--- config.mk ---
export PLATFORM = ihp-sg13g2
export DESIGN_NAME = mod3_seq_ctrl
export DESIGN_NICKNAME = d
export VERILOG_FILES = /design/src/rtl/mod3_pkg.sv /design/src/rtl/mod3_fsm_core.sv /design/src/rtl/mod3_seq_ctrl.sv
export SDC_FILE = /design/constraint.sdc
export NUM_CORES = 1
export LEC_CHECK = 0
export ABC_AREA = 1
export BUFFER_PORTS_ARGS = -buffer_cell sg13g2_buf_1
export CORE_AREA = 24 24 87 90
export CTS_BUF_LIST = sg13g2_buf_2 sg13g2_buf_4 sg13g2_buf_8
export CTS_CLUSTER_DIAMETER = 60
export DETAILED_ROUTE_END_ITERATION = 16
export DIE_AREA = 0 0 111 114
export PLACE_DENSITY_LB_ADDON = 0.3
export SLEW_MARGIN = 20
export SYNTH_ARGS = -nofsm -noshare
export SYNTH_HDL_FRONTEND = slang
export SYNTH_SLANG_ARGS = --single-unit
--- constraint.sdc ---
create_clock -name clk -period 1.13 [get_ports clk]
set_input_delay 0.226 -clock clk [delete_from_list [all_inputs] [get_ports clk]]
set_output_delay 0.226 -clock clk [all_outputs]
set_load 0.01 [all_outputs]
--- src/rtl/mod3_pkg.sv ---
// mod3_pkg: shared state encoding, remainder constants and the mod-3 fold step.
package mod3_pkg;
   typedef enum logic [1:0] {IDLE, SHIFT, DONE} state_t;
   localparam logic [1:0] REM0 = 2'd0;
   localparam logic [1:0] REM1 = 2'd1;
   localparam logic [1:0] REM2 = 2'd2;
   // (2*r + b) mod 3 as a lookup, so the encoding 3 can never be produced.
   function automatic logic [1:0] mod3_step(input logic [1:0] r, input logic b);
      return (r == REM0) ? (b ? REM1 : REM0) :
             (r == REM1) ? (b ? REM0 : REM2) :
                           (b ? REM2 : REM1);
   endfunction
endpackage

--- src/rtl/mod3_fsm_core.sv ---
// mod3_fsm_core: 2-bit running remainder register folded one bit per step.
module mod3_fsm_core
   import mod3_pkg::*;
(
   input  logic       clk,
   input  logic       rst,
   input  logic       clr_i,
   input  logic       step_i,
   input  logic       bit_i,
   output logic [1:0] rem_o
);
   logic [1:0] rem_q, rem_d;
   always_comb rem_d = clr_i ? REM0 : step_i ? mod3_step(rem_q, bit_i) : rem_q;
   always_ff @(posedge clk or posedge rst)
      if (rst) rem_q <= REM0;
      else     rem_q <= rem_d;
   assign rem_o = rem_q;
endmodule

--- src/rtl/mod3_seq_ctrl.sv ---
// mod3_seq_ctrl: serial MSB-first divisibility-by-3 tester with
// valid/ready handshakes, a clock-enable bit-step divider and flush.
module mod3_seq_ctrl
   import mod3_pkg::*;
#(
   parameter int WIDTH = 8,
   parameter int DIV   = 4
) (
   input  logic             clk,
   input  logic             reset,
   input  logic             in_valid,
   input  logic [WIDTH-1:0] in_data,
   output logic             in_ready,
   input  logic             flush,
   output logic             out_valid,
   input  logic             out_ready,
   output logic [1:0]       out_rem,
   output logic             out_div3,
   output logic             busy,
   output logic             tick
);
   localparam int CW = $clog2(WIDTH + 1);
   localparam int DW = (DIV > 1) ? $clog2(DIV) : 1;
   state_t           state_q, state_d;
   logic [WIDTH-1:0] sr_q, sr_d;
   logic [CW-1:0]    cnt_q, cnt_d;
   logic [DW-1:0]    div_q, div_d;
   logic [1:0]       out_rem_q, out_rem_d, rem, rem_fin;
   logic             out_div3_q, out_div3_d, clr, step;
   mod3_fsm_core u_core (
      .clk    (clk),
      .rst    (reset),
      .clr_i  (clr),
      .step_i (step),
      .bit_i  (sr_q[WIDTH-1]),
      .rem_o  (rem)
   );
   assign in_ready  = (state_q == IDLE);
   assign busy      = (state_q == SHIFT);
   assign out_valid = (state_q == DONE);
   assign tick      = busy && (div_q == DW'(DIV - 1));
   assign out_rem   = out_rem_q;
   assign out_div3  = out_div3_q;
   // Final bit folded directly into the output register on the last tick.
   assign rem_fin   = mod3_step(rem, sr_q[WIDTH-1]);
   always_comb begin
      state_d    = state_q;
      sr_d       = sr_q;
      cnt_d      = cnt_q;
      div_d      = div_q;
      out_rem_d  = out_rem_q;
      out_div3_d = out_div3_q;
      clr        = 1'b0;
      step       = 1'b0;
      case (state_q)
         IDLE: if (in_valid) begin
            state_d = SHIFT;
            sr_d    = in_data;
            cnt_d   = CW'(WIDTH);
            div_d   = '0;
            clr     = 1'b1;
         end
         SHIFT: if (flush) begin
            state_d = IDLE;
            div_d   = '0;
         end else begin
            div_d = tick ? '0 : div_q + 1'b1;
            if (tick) begin
               step  = 1'b1;
               sr_d  = sr_q << 1;
               cnt_d = cnt_q - 1'b1;
               if (cnt_q == CW'(1)) begin
                  state_d    = DONE;
                  out_rem_d  = rem_fin;
                  out_div3_d = (rem_fin == REM0);
               end
            end
         end
         DONE: if (out_ready) state_d = IDLE;
         default: state_d = IDLE;
      endcase
   end
   always_ff @(posedge clk or posedge reset)
      if (reset) begin
         state_q    <= IDLE;
         sr_q       <= '0;
         cnt_q      <= '0;
         div_q      <= '0;
         out_rem_q  <= REM0;
         out_div3_q <= 1'b0;
      end else begin
         state_q    <= state_d;
         sr_q       <= sr_d;
         cnt_q      <= cnt_d;
         div_q      <= div_d;
         out_rem_q  <= out_rem_d;
         out_div3_q <= out_div3_d;
      end
endmodule

# Word-level counts from Yosys, hierarchy flattened

Index checks and enable logic that the tools add are counted.

Add/subtract/negate cells: 2
Equal/unequal tests: 11
Bitwise gates (word level): 1
Muxes and demuxes: 30
Reduce and logical (&&, ||, !) cells: 10

Operators with widths:

| kind                                                               | count |
|---|---|
| 2-bit 2-to-1 mux                                                   | 14 |
| 8-bit 2-to-1 mux                                                   | 3 |
| 8-bit case mux with 2 select lines                                 | 1 |
| 4-bit 2-to-1 mux                                                   | 3 |
| 4-bit AND reduction                                                | 3 |
| 4-bit case mux with 2 select lines                                 | 1 |
| 2-bit logical NOT                                                  | 3 |
| 1-bit 2-to-1 mux                                                   | 6 |
| 3-bit by 2-bit != test with 1-bit output, second input constant    | 2 |
| 2-bit case mux with 3 select lines                                 | 1 |
| 2-bit by 1-bit == test with 1-bit output, second input constant    | 2 |
| 2-bit == test, second input constant                               | 2 |
| 4-bit by 1-bit == test with 1-bit output, second input constant    | 1 |
| 2-bit by 1-bit != test with 1-bit output, second input constant    | 2 |
| 2-bit != test, second input constant                               | 2 |
| 2-bit case mux with 2 select lines                                 | 1 |
| 2-bit nonzero test                                                 | 2 |
| 4-bit by 1-bit subtractor with 4-bit output, second input constant | 1 |
| 2-bit by 1-bit adder with 2-bit output, second input constant      | 1 |
| 2-bit AND reduction                                                | 1 |
| 1-bit logical AND                                                  | 1 |
| 1-bit NOT                                                          | 1 |

Input bits: 13
Output and inout port bits: 7
Word-level logic and storage cells: 61
Register bits after elaboration: 21

# Depth between registers and ports, before layout

Gate-level depths: netlist (run 1).

Depth after elaboration: 7
Mapped depth: 8
Gate-level depth less buffers: 8

# By module

Synthesis (run 1) repeated with hierarchy kept, for this count alone.

Cells, all modules: 162
Area total of the unflattened synthesis: 2151.9 µm²

By module, submodules not included:

| module        | area each (µm²) | sequential area each (µm²) | cells an instance | instances |
|---|---|---|---|---|
| mod3_seq_ctrl | 1921.4          | 930.8                      | 144               | 1 |
| mod3_fsm_core | 230.4           | 98.0                       | 18                | 1 |

# Least setup slack after synthesis (run 1)

Ideal clock, no wire load.

Path type: reg-to-reg
From: register state_q[1]
To: register sr_q[2]
Clock period less this slack: 0.897 ns
Path buffers: 1
Cell stages (with the launch flop): 9
Slack: 0.233 ns
Data required time: 1.003 ns
Arrival time: 0.771 ns
Library setup time: 0.127 ns
Path through: dfrbpq_1 inv_2 nand2_2 nor2_2 nand2b_2 nand2_2 buf_8 nand2_2 o21ai_1

Cells in the longest elaborated chain, start to end: 4
Elaborated cells on any way between the ends: 9
Those cells by class: eq/ne (4); mux (1); reduce/logical (4)

RTL lines:

| element                                            | line                                     | text |
|---|---|---|
| start: declaration                                 | mod3_seq_ctrl.sv:24                      | `state_t state_q, state_d;` |
| start signal: assignment                           | mod3_seq_ctrl.sv:92                      | `state_q <= state_d;` |
| 2-bit by 1-bit == test with 1-bit output           | mod3_seq_ctrl.sv:39, mod3_seq_ctrl.sv:55 |  |
| 1-bit logical AND                                  | mod3_seq_ctrl.sv:41                      | `assign tick = busy && (div_q == DW'(DIV - 1));` |
| 2-bit by 1-bit != test with 1-bit output (no line) | --                                       |  |
| 4-bit AND reduction (no line)                      | --                                       |  |
| end signal: assignment                             | mod3_seq_ctrl.sv:93                      | `sr_q <= sr_d;` |
| end: declaration                                   | mod3_seq_ctrl.sv:25                      | `logic [WIDTH-1:0] sr_q, sr_d;` |

Several ways; a longest one is shown, not always the timed one.
A chain may end at the register's enable or synchronous reset.

# Final worst setup path (run 1)

From: register state_q[0]
To: output port busy

Cells in the longest elaborated chain, start to end: 1

RTL lines:

| element                                  | line                | text |
|---|---|---|
| 2-bit by 1-bit == test with 1-bit output | mod3_seq_ctrl.sv:39 | `assign busy = (state_q == SHIFT);` |
| end: declaration                         | mod3_seq_ctrl.sv:19 | `output logic busy,` |

Every way passes these cells.

==> impl_metrics.toml, run 1 <==
[clocking]
tritoncts = "built"
clk-insertion-delay-late_ps = 210
clkTransAtPathRegs_ps = 60
cts-hold-fix-buffers = 0
cts-root-to-sink-buffers = 2
cts_repair_resize_count = 0
cts_root_buffer = "sg13g2_buf_2"
cts_max_level = 2
cts_num_sinks = 21
cts-buffers-inserted = 5
cts.repair_timing.setup_buffer_count = 0

[yosys]
synth_top_cells_by_count = "sg13g2_nand2_1 (38), sg13g2_o21ai_1 (22), sg13g2_dfrbpq_1 (21), sg13g2_inv_1 (21), sg13g2_nand2_2 (10)"
netlist.top_cell.by_area = "sg13g2_dfrbpq_1"
syn_inst = 139
synth_top_cells_by_area = "sg13g2_dfrbpq_1 (51%), sg13g2_nand2_1 (14%), sg13g2_o21ai_1 (10%), sg13g2_inv_1 (5.7%), sg13g2_nand2_2 (5.4%)"
synth_warnings = 1
dominantRegCellSynth = "sg13g2_dfrbpq_1"
yosys.cell_count.top_type = "sg13g2_nand2_1"
synth-seq-cells = 21
synth_largest_type_area_fraction = 0.513
synthDistinctLibCells = 17
synth_sequential_area_ratio = 0.513
avg_cell_area_syn_um2 = 14.4
mappedNetlistArea_um2 = 2000
synth_fp_nets = 152

[grt]
grt_pass1_vias = 964
grt.overflow.total = 0
gr-usage-all-layers = 0.0419
grt_pass1_wl_um = 5650
number_of_antenna_violations_at_the_first_check_in_global_routing = 0
grt_start_max_net_pins = 9

[placement]
gp_congestion = 0.470
place_inst = 163
port_buffers = 19
dpl.hpwl_um = 2760
post_dp_cell_area_um2 = 2150
setup_slack_at_placement_ps = 173

[detailed_routing]
via_total_after_detailed_routing = 913
drt_wl_total_um = 3370
final_antenna_net_count = 0
drt_first_iter_violations = 45
routed_via_density = 5.34
firstDrtPassIters = 4
wire_per_inst_um = 19.7
drc_errors = 0

[die]
floorplan.tapcells = 0
floorplan.die_area_um2 = 12700
initial_core_util = 0.527
die_w_um = 111
die-height_um = 114
standard_cell_core_area_um2 = 3800
floorplan.rows = 16
ioPinCount = 20

[setup_path]
critical_path_arrival_ps = 800
startpoint_type = "register"
cp.required_ps = 900
r2r_slack_ps = 140
crit_path_end_kind = "output pin"
crit_path_max_fanout = 4
crit_type = "reg2out"

[sta]
slew_viol_final = 0
period_needed_ps = 1030
max_freq_mhz = 975
timing.final.ws_setup_ps = 104
number_of_max_fanout_violations_in_the_final_report = 0
finalHoldViolations = 0
finalSetupViolCount = 0
setup_total_negative_slack_ps = 0
fin_worst_skew_ps = 8.79
min_period_over_period = 0.908
grt_setup_unrepaired = "false"
worst_slew_pin_slew_ps = 193
slew-limit-headroom = 0.923

[worst_hold_path]
hold_path_class = "in2reg"

[finish]
final_layout_size_suffix_gt1_frac = 0.135
finish.net_count = 183
fin_area_um2 = 2220
finalNonFillerCells = 171
number_of_inserted_diodes = 0
final_core_area_utilization = 0.583
area_delta_synth_final_pct = 10.5
footprint_of_the_flip_flops_and_latches_um2 = 1030
area_occupied_by_multi_input_gates_um2 = 800
filler_cell_count = 237

[outcome]
status = "completed"

[power]
power_density_nw_per_um2 = 887
power.ir.vdd_worst_uv = 6850
leakage_power_summed_over_all_cells_nw = 103

[flow_run]
maxCapViolations = 0
## layout by cell type (no fill, tap or decap)
cell,instances
sg13g2_a21oi_1,7
sg13g2_buf_1,23
sg13g2_buf_2,9
sg13g2_dfrbpq_1,21
sg13g2_inv_1,24
sg13g2_inv_2,1
sg13g2_nand2_1,38
sg13g2_nand2_2,10
sg13g2_nand2b_1,1
sg13g2_nand2b_2,1
sg13g2_nand3_1,4
sg13g2_nand3b_1,1
sg13g2_nor2_1,6
sg13g2_nor2_2,1
sg13g2_nor2b_1,1
sg13g2_nor3_2,1
sg13g2_o21ai_1,22
## registers in the layout (all words and copies together) (netlist names)
name,flops
out_rem,2
u_core.rem_o,2
div_q,2
sr_q,8
out_div3,1
state_q,2
cnt_q,4
## final timing paths
check	from	end	cells past startpoint
max	state_q[0]	busy	3
min	out_ready	state_q[1]	3
max reg2reg	state_q[1]	sr_q[2]	8
min reg2reg	div_q[1]	div_q[1]	2
max in group asynchronous	reset	cnt_q[2]	3
min in group asynchronous	reset	u_core.rem_o[1]	2
## per-layer routing
| metal | global-route usage | vias up | part of all wire | wire length [µm] |
|---|---|---|---|---|
| Metal1 | - | 514 | - | - |
| Metal2 | 0.114 | 392 | 0.61 | 2060 |
| Metal3 | 0.0608 | 7 | 0.38 | 1290 |
| Metal4 | 0 | 0 | 0.0056 | 19 |
| Metal5 | 0 | - | 0 | 0 |
## through the flow
| step | total power, mW | hold slack (ps) |
|---|---|---|
| after global routing | 2.09 | 208 |
| after detailed placement | 1.73 | 282 |
| after CTS | 1.98 | 200 |
| final | 1.97 | 208 |
| after floorplan | 1.63 | 261 |
| after global placement | 1.71 | 275 |
## kinds of logic (layout without fill, tap and decap cells)
logic type	Yosys count	in the layout	share of synthesized area
buffers and inverters	25	57	0.0878
DFF	21	21	0.513
and+or+nand+nor	64	64	0.268
AOI/OAI and AO/OA	29	29	0.131
## where the power goes
group,switching (mW),internal (mW)
logic,0.247,0.149
registers,0.0619,1.25
clock network,0.164,0.0963
total,0.472,1.49
## worst max-delay path, cell delays in order, from the launching register on
cell and delay (ps):
sg13g2_dfrbpq_1 230, sg13g2_inv_1 60, sg13g2_nor2_1 170, sg13g2_buf_1 140
## area by class of cell
class / instances / share of cell area
flip-flops and latches: 21 / 0.464
multi-input cells: 93 / 0.361
repair buffers: 27 / 0.0917
inverters: 22 / 0.0549
clock buffers: 5 / 0.0205
clock inverters: 3 / 0.00737
Note: power is estimated with default switching activity, not from simulation.
==> inputs of run 2 (changes only) <==
clock period = 1 ns   (was 1.13 ns; I/O delays follow)
==> run 2 against run 1 <==
- combinational power up 31%
- register-to-register slack got worse by 50 ps
- wire length grew 7.6%
- via count increased by 6.8%
- largest power group unchanged
==> impl_metrics.toml, run 2 (synthesis gave the netlist of run 1 again) <==
[finish]
area_delta_synth_final_pct = 16.3
final_core_area_utilization = 0.613
flip_flop_count_of_the_largest_register_after_layout = 8
largest-register = "sr_q"
final_layout_size_suffix_gt1_frac = 0.183
mostFrequentLayoutCell = "sg13g2_nand2_1"
number_of_inserted_diodes = 0
fin_area_um2 = 2330
finish.net_count = 187
layout.cells.most_common_list = "sg13g2_nand2_1 (36), sg13g2_buf_1 (25), sg13g2_inv_1 (24)"
top_regs = "sr_q x8, cnt_q x4"

[die]
initial_core_util = 0.527
ioPinCount = 20
die_w_um = 111
floorplan.rows = 16
die-height_um = 114
standard_cell_core_area_um2 = 3800
floorplan.tapcells = 0
floorplan.die_area_um2 = 12700

[setup_path]
crit_path_max_fanout = 4
crit_path_end_kind = "output pin"
cp.required_ps = 800
startpoint_type = "register"
critical_path_arrival_ps = 740
crit_type = "reg2out"

[detailed_routing]
metal3WireLength_um = 1350
highest_signal_layer_in_the_routed_design = "Metal4"
drt_wl_total_um = 3630
wl_metal4_um = 178
drt_first_iter_violations = 69
via_total_after_detailed_routing = 975
firstDrtPassIters = 4
final_antenna_net_count = 0
routed_metal2_length_um = 2100
drc_errors = 0
routed_via_density = 5.57
wire_per_inst_um = 20.7

[clocking]
cts_root_buffer = "sg13g2_buf_2"
cts-hold-fix-buffers = 0
cts-root-to-sink-buffers = 2
cts_max_level = 2
cts-buffers-inserted = 5
cts_num_sinks = 21
clk-insertion-delay-late_ps = 200
tritoncts = "built"
clkTransAtPathRegs_ps = 70

[flow_run]
maxCapViolations = 0

[power]
power_density_nw_per_um2 = 991
sequential_group_share_of_total_power = 0.648
leakage_power_summed_over_all_cells_nw = 105
power_frac_clock = 0.127
internal_power_mw = 1.74
power.combinational.fraction = 0.225
total_power_mw = 2.31
switching_portion_of_total_power = 0.247
p_sw_mw = 0.571
power.ir.vdd_worst_uv = 9530

[sta]
number_of_max_fanout_violations_in_the_final_report = 0
slew_viol_final = 0
whs_ps = 178
timing.final.ws_setup_ps = 57.1
worst_slew_pin_slew_ps = 229
grt_setup_unrepaired = "true"
finalHoldViolations = 0
max_freq_mhz = 1060
min_period_over_period = 0.943
period_needed_ps = 943
finalSetupViolCount = 0
fin_worst_skew_ps = 9.78
slew-limit-headroom = 0.909

[grt]
gr-usage-all-layers = 0.0435
grt_start_max_net_pins = 9
grt.overflow.total = 0
grt_pass1_wl_um = 5920
number_of_antenna_violations_at_the_first_check_in_global_routing = 0
grt_pass1_vias = 984

[placement]
post_dp_cell_area_um2 = 2200
port_buffers = 19
gp_congestion = 0.471
dpl.hpwl_um = 2820
setup_slack_at_placement_ps = 78.9

[outcome]
status = "completed"

[worst_hold_path]
hold_path_class = "in2reg"
[run 2: cell types whose count changed in the layout (fill, tap and decap cells not counted)]
cell             previous run  this run
sg13g2_buf_2                9         6
sg13g2_nand2_1             38        36
sg13g2_nor2_1               6         4
sg13g2_dfrbpq_2             0         3
sg13g2_nand2_2             10        12
sg13g2_buf_4                0         1
sg13g2_dfrbpq_1            21        18
sg13g2_nor2_2               1         3
sg13g2_buf_8                0         4
sg13g2_buf_1               23        25
[run 2: worst max-delay path, stage by stage, from the launching register on]
cell             delay, ps
sg13g2_dfrbpq_2        220
sg13g2_inv_2            40
sg13g2_nand2_2          60
sg13g2_buf_8            90
sg13g2_nor2_2           50
sg13g2_buf_2            90
[run 2: cell type report]
cell class	instances	area (µm²)
fillers	202	1470
flip-flops and latches	21	1030
multi-input cells	93	815
repair buffers	31	299
inverters	22	122
clock buffers	5	45.4
clock inverters	3	16.3
[run 2: power groups by stage]
stage | clock network [mW] | registers [mW] | logic (mW)
3_3_place_gp | 0 | 1.50 | 0.452
3_5_place_dp | 0 | 1.51 | 0.470
6_report | 0.295 | 1.50 | 0.519
2_1_floorplan | 0 | 1.48 | 0.360
4_1_cts | 0.302 | 1.49 | 0.486
5_1_grt | 0.334 | 1.51 | 0.585
[run 2: metrics by stage]
step / setup TNS, ps / cells
after floorplan: 0 / 139
after global placement: 0 / 166
after detailed placement: 0 / 166
after CTS: 0 / 174
after global routing: -13.2 / 175
final: 0 / 175
[run 2: path summary, 6_finish.rpt]
path,startpoint,to,slack [ps],cells past startpoint
setup reg to reg,state_q[1],sr_q[7],90,8
max in group asynchronous,reset,sr_q[0],500,3
min in group asynchronous,reset,u_core.rem_o[0],410,3
setup / recovery,state_q[1],tick,60,5
hold reg to reg,out_div3,out_div3,300,2
hold / removal,out_ready,state_q[1],180,3
[run 2: timing repair]
action	4_1_cts	5_1_grt
hold endpoints to repair	0	0
setup endpoints to repair	2	13
pin swaps	0	0
setup buffers	0	1
gates resized for setup	4	7
[run 2: per-layer routing]
metal / GRT usage / up-vias
Metal1: - / 518
Metal2: 0.120 / 429
Metal3: 0.0617 / 28
Metal4: 0.000771 / 0
Metal5: 0 / -
==> inputs of run 3 (changes only) <==
CELL_PAD_IN_SITES_DETAIL_PLACEMENT = 0   (was unset)
CELL_PAD_IN_SITES_GLOBAL_PLACEMENT = 2   (was unset)
CORE_AREA = unset   (was 24 24 87 90)
CORE_MARGIN = 24   (was unset)
CORE_UTILIZATION = 36   (was unset)
DIE_AREA = unset   (was 0 0 111 114)
==> run 3 against run 2 <==
- cell count unchanged
- total power is 1.4% higher
- combinational power decreased by 11%
- sequential power about the same
- largest cell class unchanged
==> impl_metrics.toml, run 3 (synthesis gave the netlist of run 1 again) <==
[clocking]
cts_root_buffer = "sg13g2_buf_4"
cts.repair_timing.setup_buffer_count = 0
cts-hold-fix-buffers = 0
cts_repair_resize_count = 1
tritoncts = "built"
cts_num_sinks = 21
clk-insertion-delay-late_ps = 190
cts-root-to-sink-buffers = 2
clkTransAtPathRegs_ps = 40
cts-buffers-inserted = 5
cts_max_level = 2

[die]
floorplan.die_area_um2 = 15000
initial_core_util = 0.375
die-height_um = 123
die_w_um = 123
floorplan.rows = 19
standard_cell_core_area_um2 = 5340
ioPinCount = 20
floorplan.tapcells = 0

[power]
leakage_power_summed_over_all_cells_nw = 196
power.ir.vdd_worst_uv = 4790
power_density_nw_per_um2 = 1020

[detailed_routing]
final_antenna_net_count = 0
drt_wl_total_um = 3400
firstDrtPassIters = 4
routed_via_density = 5.26
drc_errors = 0
drt_first_iter_violations = 13
via_total_after_detailed_routing = 920
wire_per_inst_um = 19.4

[sta]
grt_setup_unrepaired = "true"
number_of_max_fanout_violations_in_the_final_report = 0
min_period_over_period = 0.917
finalSetupViolCount = 0
slew_viol_final = 0
fin_worst_skew_ps = 6.56
setup_total_negative_slack_ps = 0
slew-limit-headroom = 0.904
finalHoldViolations = 0
period_needed_ps = 917
max_freq_mhz = 1090
worst_slew_pin_slew_ps = 242

[setup_path]
critPathLaunch = "div_q[0]"
worst_setup_path_endpoint = "cnt_q[2]"
critical_path.cell_chain = "nand2_2 -> nand2b_2 -> nand2_2 -> buf_2 -> inv_1 -> nand2_1 -> nand2_1"
crit_path_top_delay_cell = "sg13g2_dfrbpq_1"
worst_r2r_startpoint = "div_q[0]"
worstReg2RegEnd = "cnt_q[2]"
crit_path_max_fanout = 7
crit_type = "reg2reg"
cp.required_ps = 1080
r2r_cells = 7
crit_path_max_incr_delay_ps = 220
startpoint_type = "register"
critical_path_arrival_ps = 990
crit_path_end_kind = "register"
r2r_slack_ps = 80

[finish]
layout.cells.most_common_list = "sg13g2_nand2_1 (37), sg13g2_buf_1 (25), sg13g2_inv_1 (24)"
fin_area_um2 = 2300
final_layout_size_suffix_gt1_frac = 0.166
mostFrequentLayoutCell = "sg13g2_nand2_1"
flip_flop_count_of_the_largest_register_after_layout = 8
number_of_inserted_diodes = 0
top_regs = "sr_q x8, cnt_q x4"
finish.net_count = 187
largest-register = "sr_q"
filler_cell_count = 349
area_delta_synth_final_pct = 14.6

[placement]
dpl.hpwl_um = 2700
gp_congestion = 0.445
port_buffers = 19
post_dp_cell_area_um2 = 2190

[grt]
grt_pass1_vias = 951
gr-usage-all-layers = 0.0339
grt_pass1_wl_um = 5690
grt.overflow.total = 0
number_of_antenna_violations_at_the_first_check_in_global_routing = 0
grt_start_max_net_pins = 9

[flow_run]
maxCapViolations = 0

[outcome]
status = "completed"

[worst_hold_path]
worstHoldPathCells = 3
hold_path_class = "in2reg"
==> run 3: worst min path at each step <==
stage,start,end
finish,out_ready,state_q[1]
global placement,div_q[1],div_q[1]
detailed placement,div_q[1],div_q[1]
floorplan,div_q[1],div_q[1]
global route,out_ready,state_q[1]
CTS,out_ready,state_q[1]
==> run 3: cell type report <==
| class | instances | area, µm² | share of cell area |
|---|---|---|---|
| timing repair buffer | 31 | 247 | 0.107 |
| clock buffer | 5 | 72.6 | 0.0316 |
| multi-input combinational | 93 | 807 | 0.352 |
| clock inverter | 3 | 16.3 | 0.00711 |
| sequential | 21 | 1030 | 0.449 |
| inverter | 22 | 122 | 0.0529 |
==> run 3: critical path: cells and delay by family, from the launching register on <==
family,cells,cell delay (ps)
simple gates,5,420
flops,1,220
buf+inv,2,170
==> run 3: where the power goes <==
group	total (mW)	switching (mW)	internal (mW)
clock network	0.388	0.194	0.193
logic	0.461	0.278	0.183
registers	1.49	0.0757	1.42
==> run 3: per-layer routing <==
metal   routed length, µm  global-route usage
Metal2               1870              0.0826
Metal5                  0                   0
Metal3               1500              0.0557
Metal4                 23                   0
==> run 3: metrics by stage <==
stage | setup WS [ps] | util | power [mW] | hold WS (ps) | cells
after detailed placement | 50.5 | 0.410 | 1.96 | 277 | 167
after global routing | -0.855 | 0.430 | 2.48 | 209 | 175
after global placement | 84.0 | 0.410 | 1.96 | 279 | 167
final | 82.9 | 0.430 | 2.34 | 198 | 175
after CTS | 3.93 | 0.427 | 2.36 | 192 | 175
after floorplan | 103 | - | 1.84 | 261 | 139
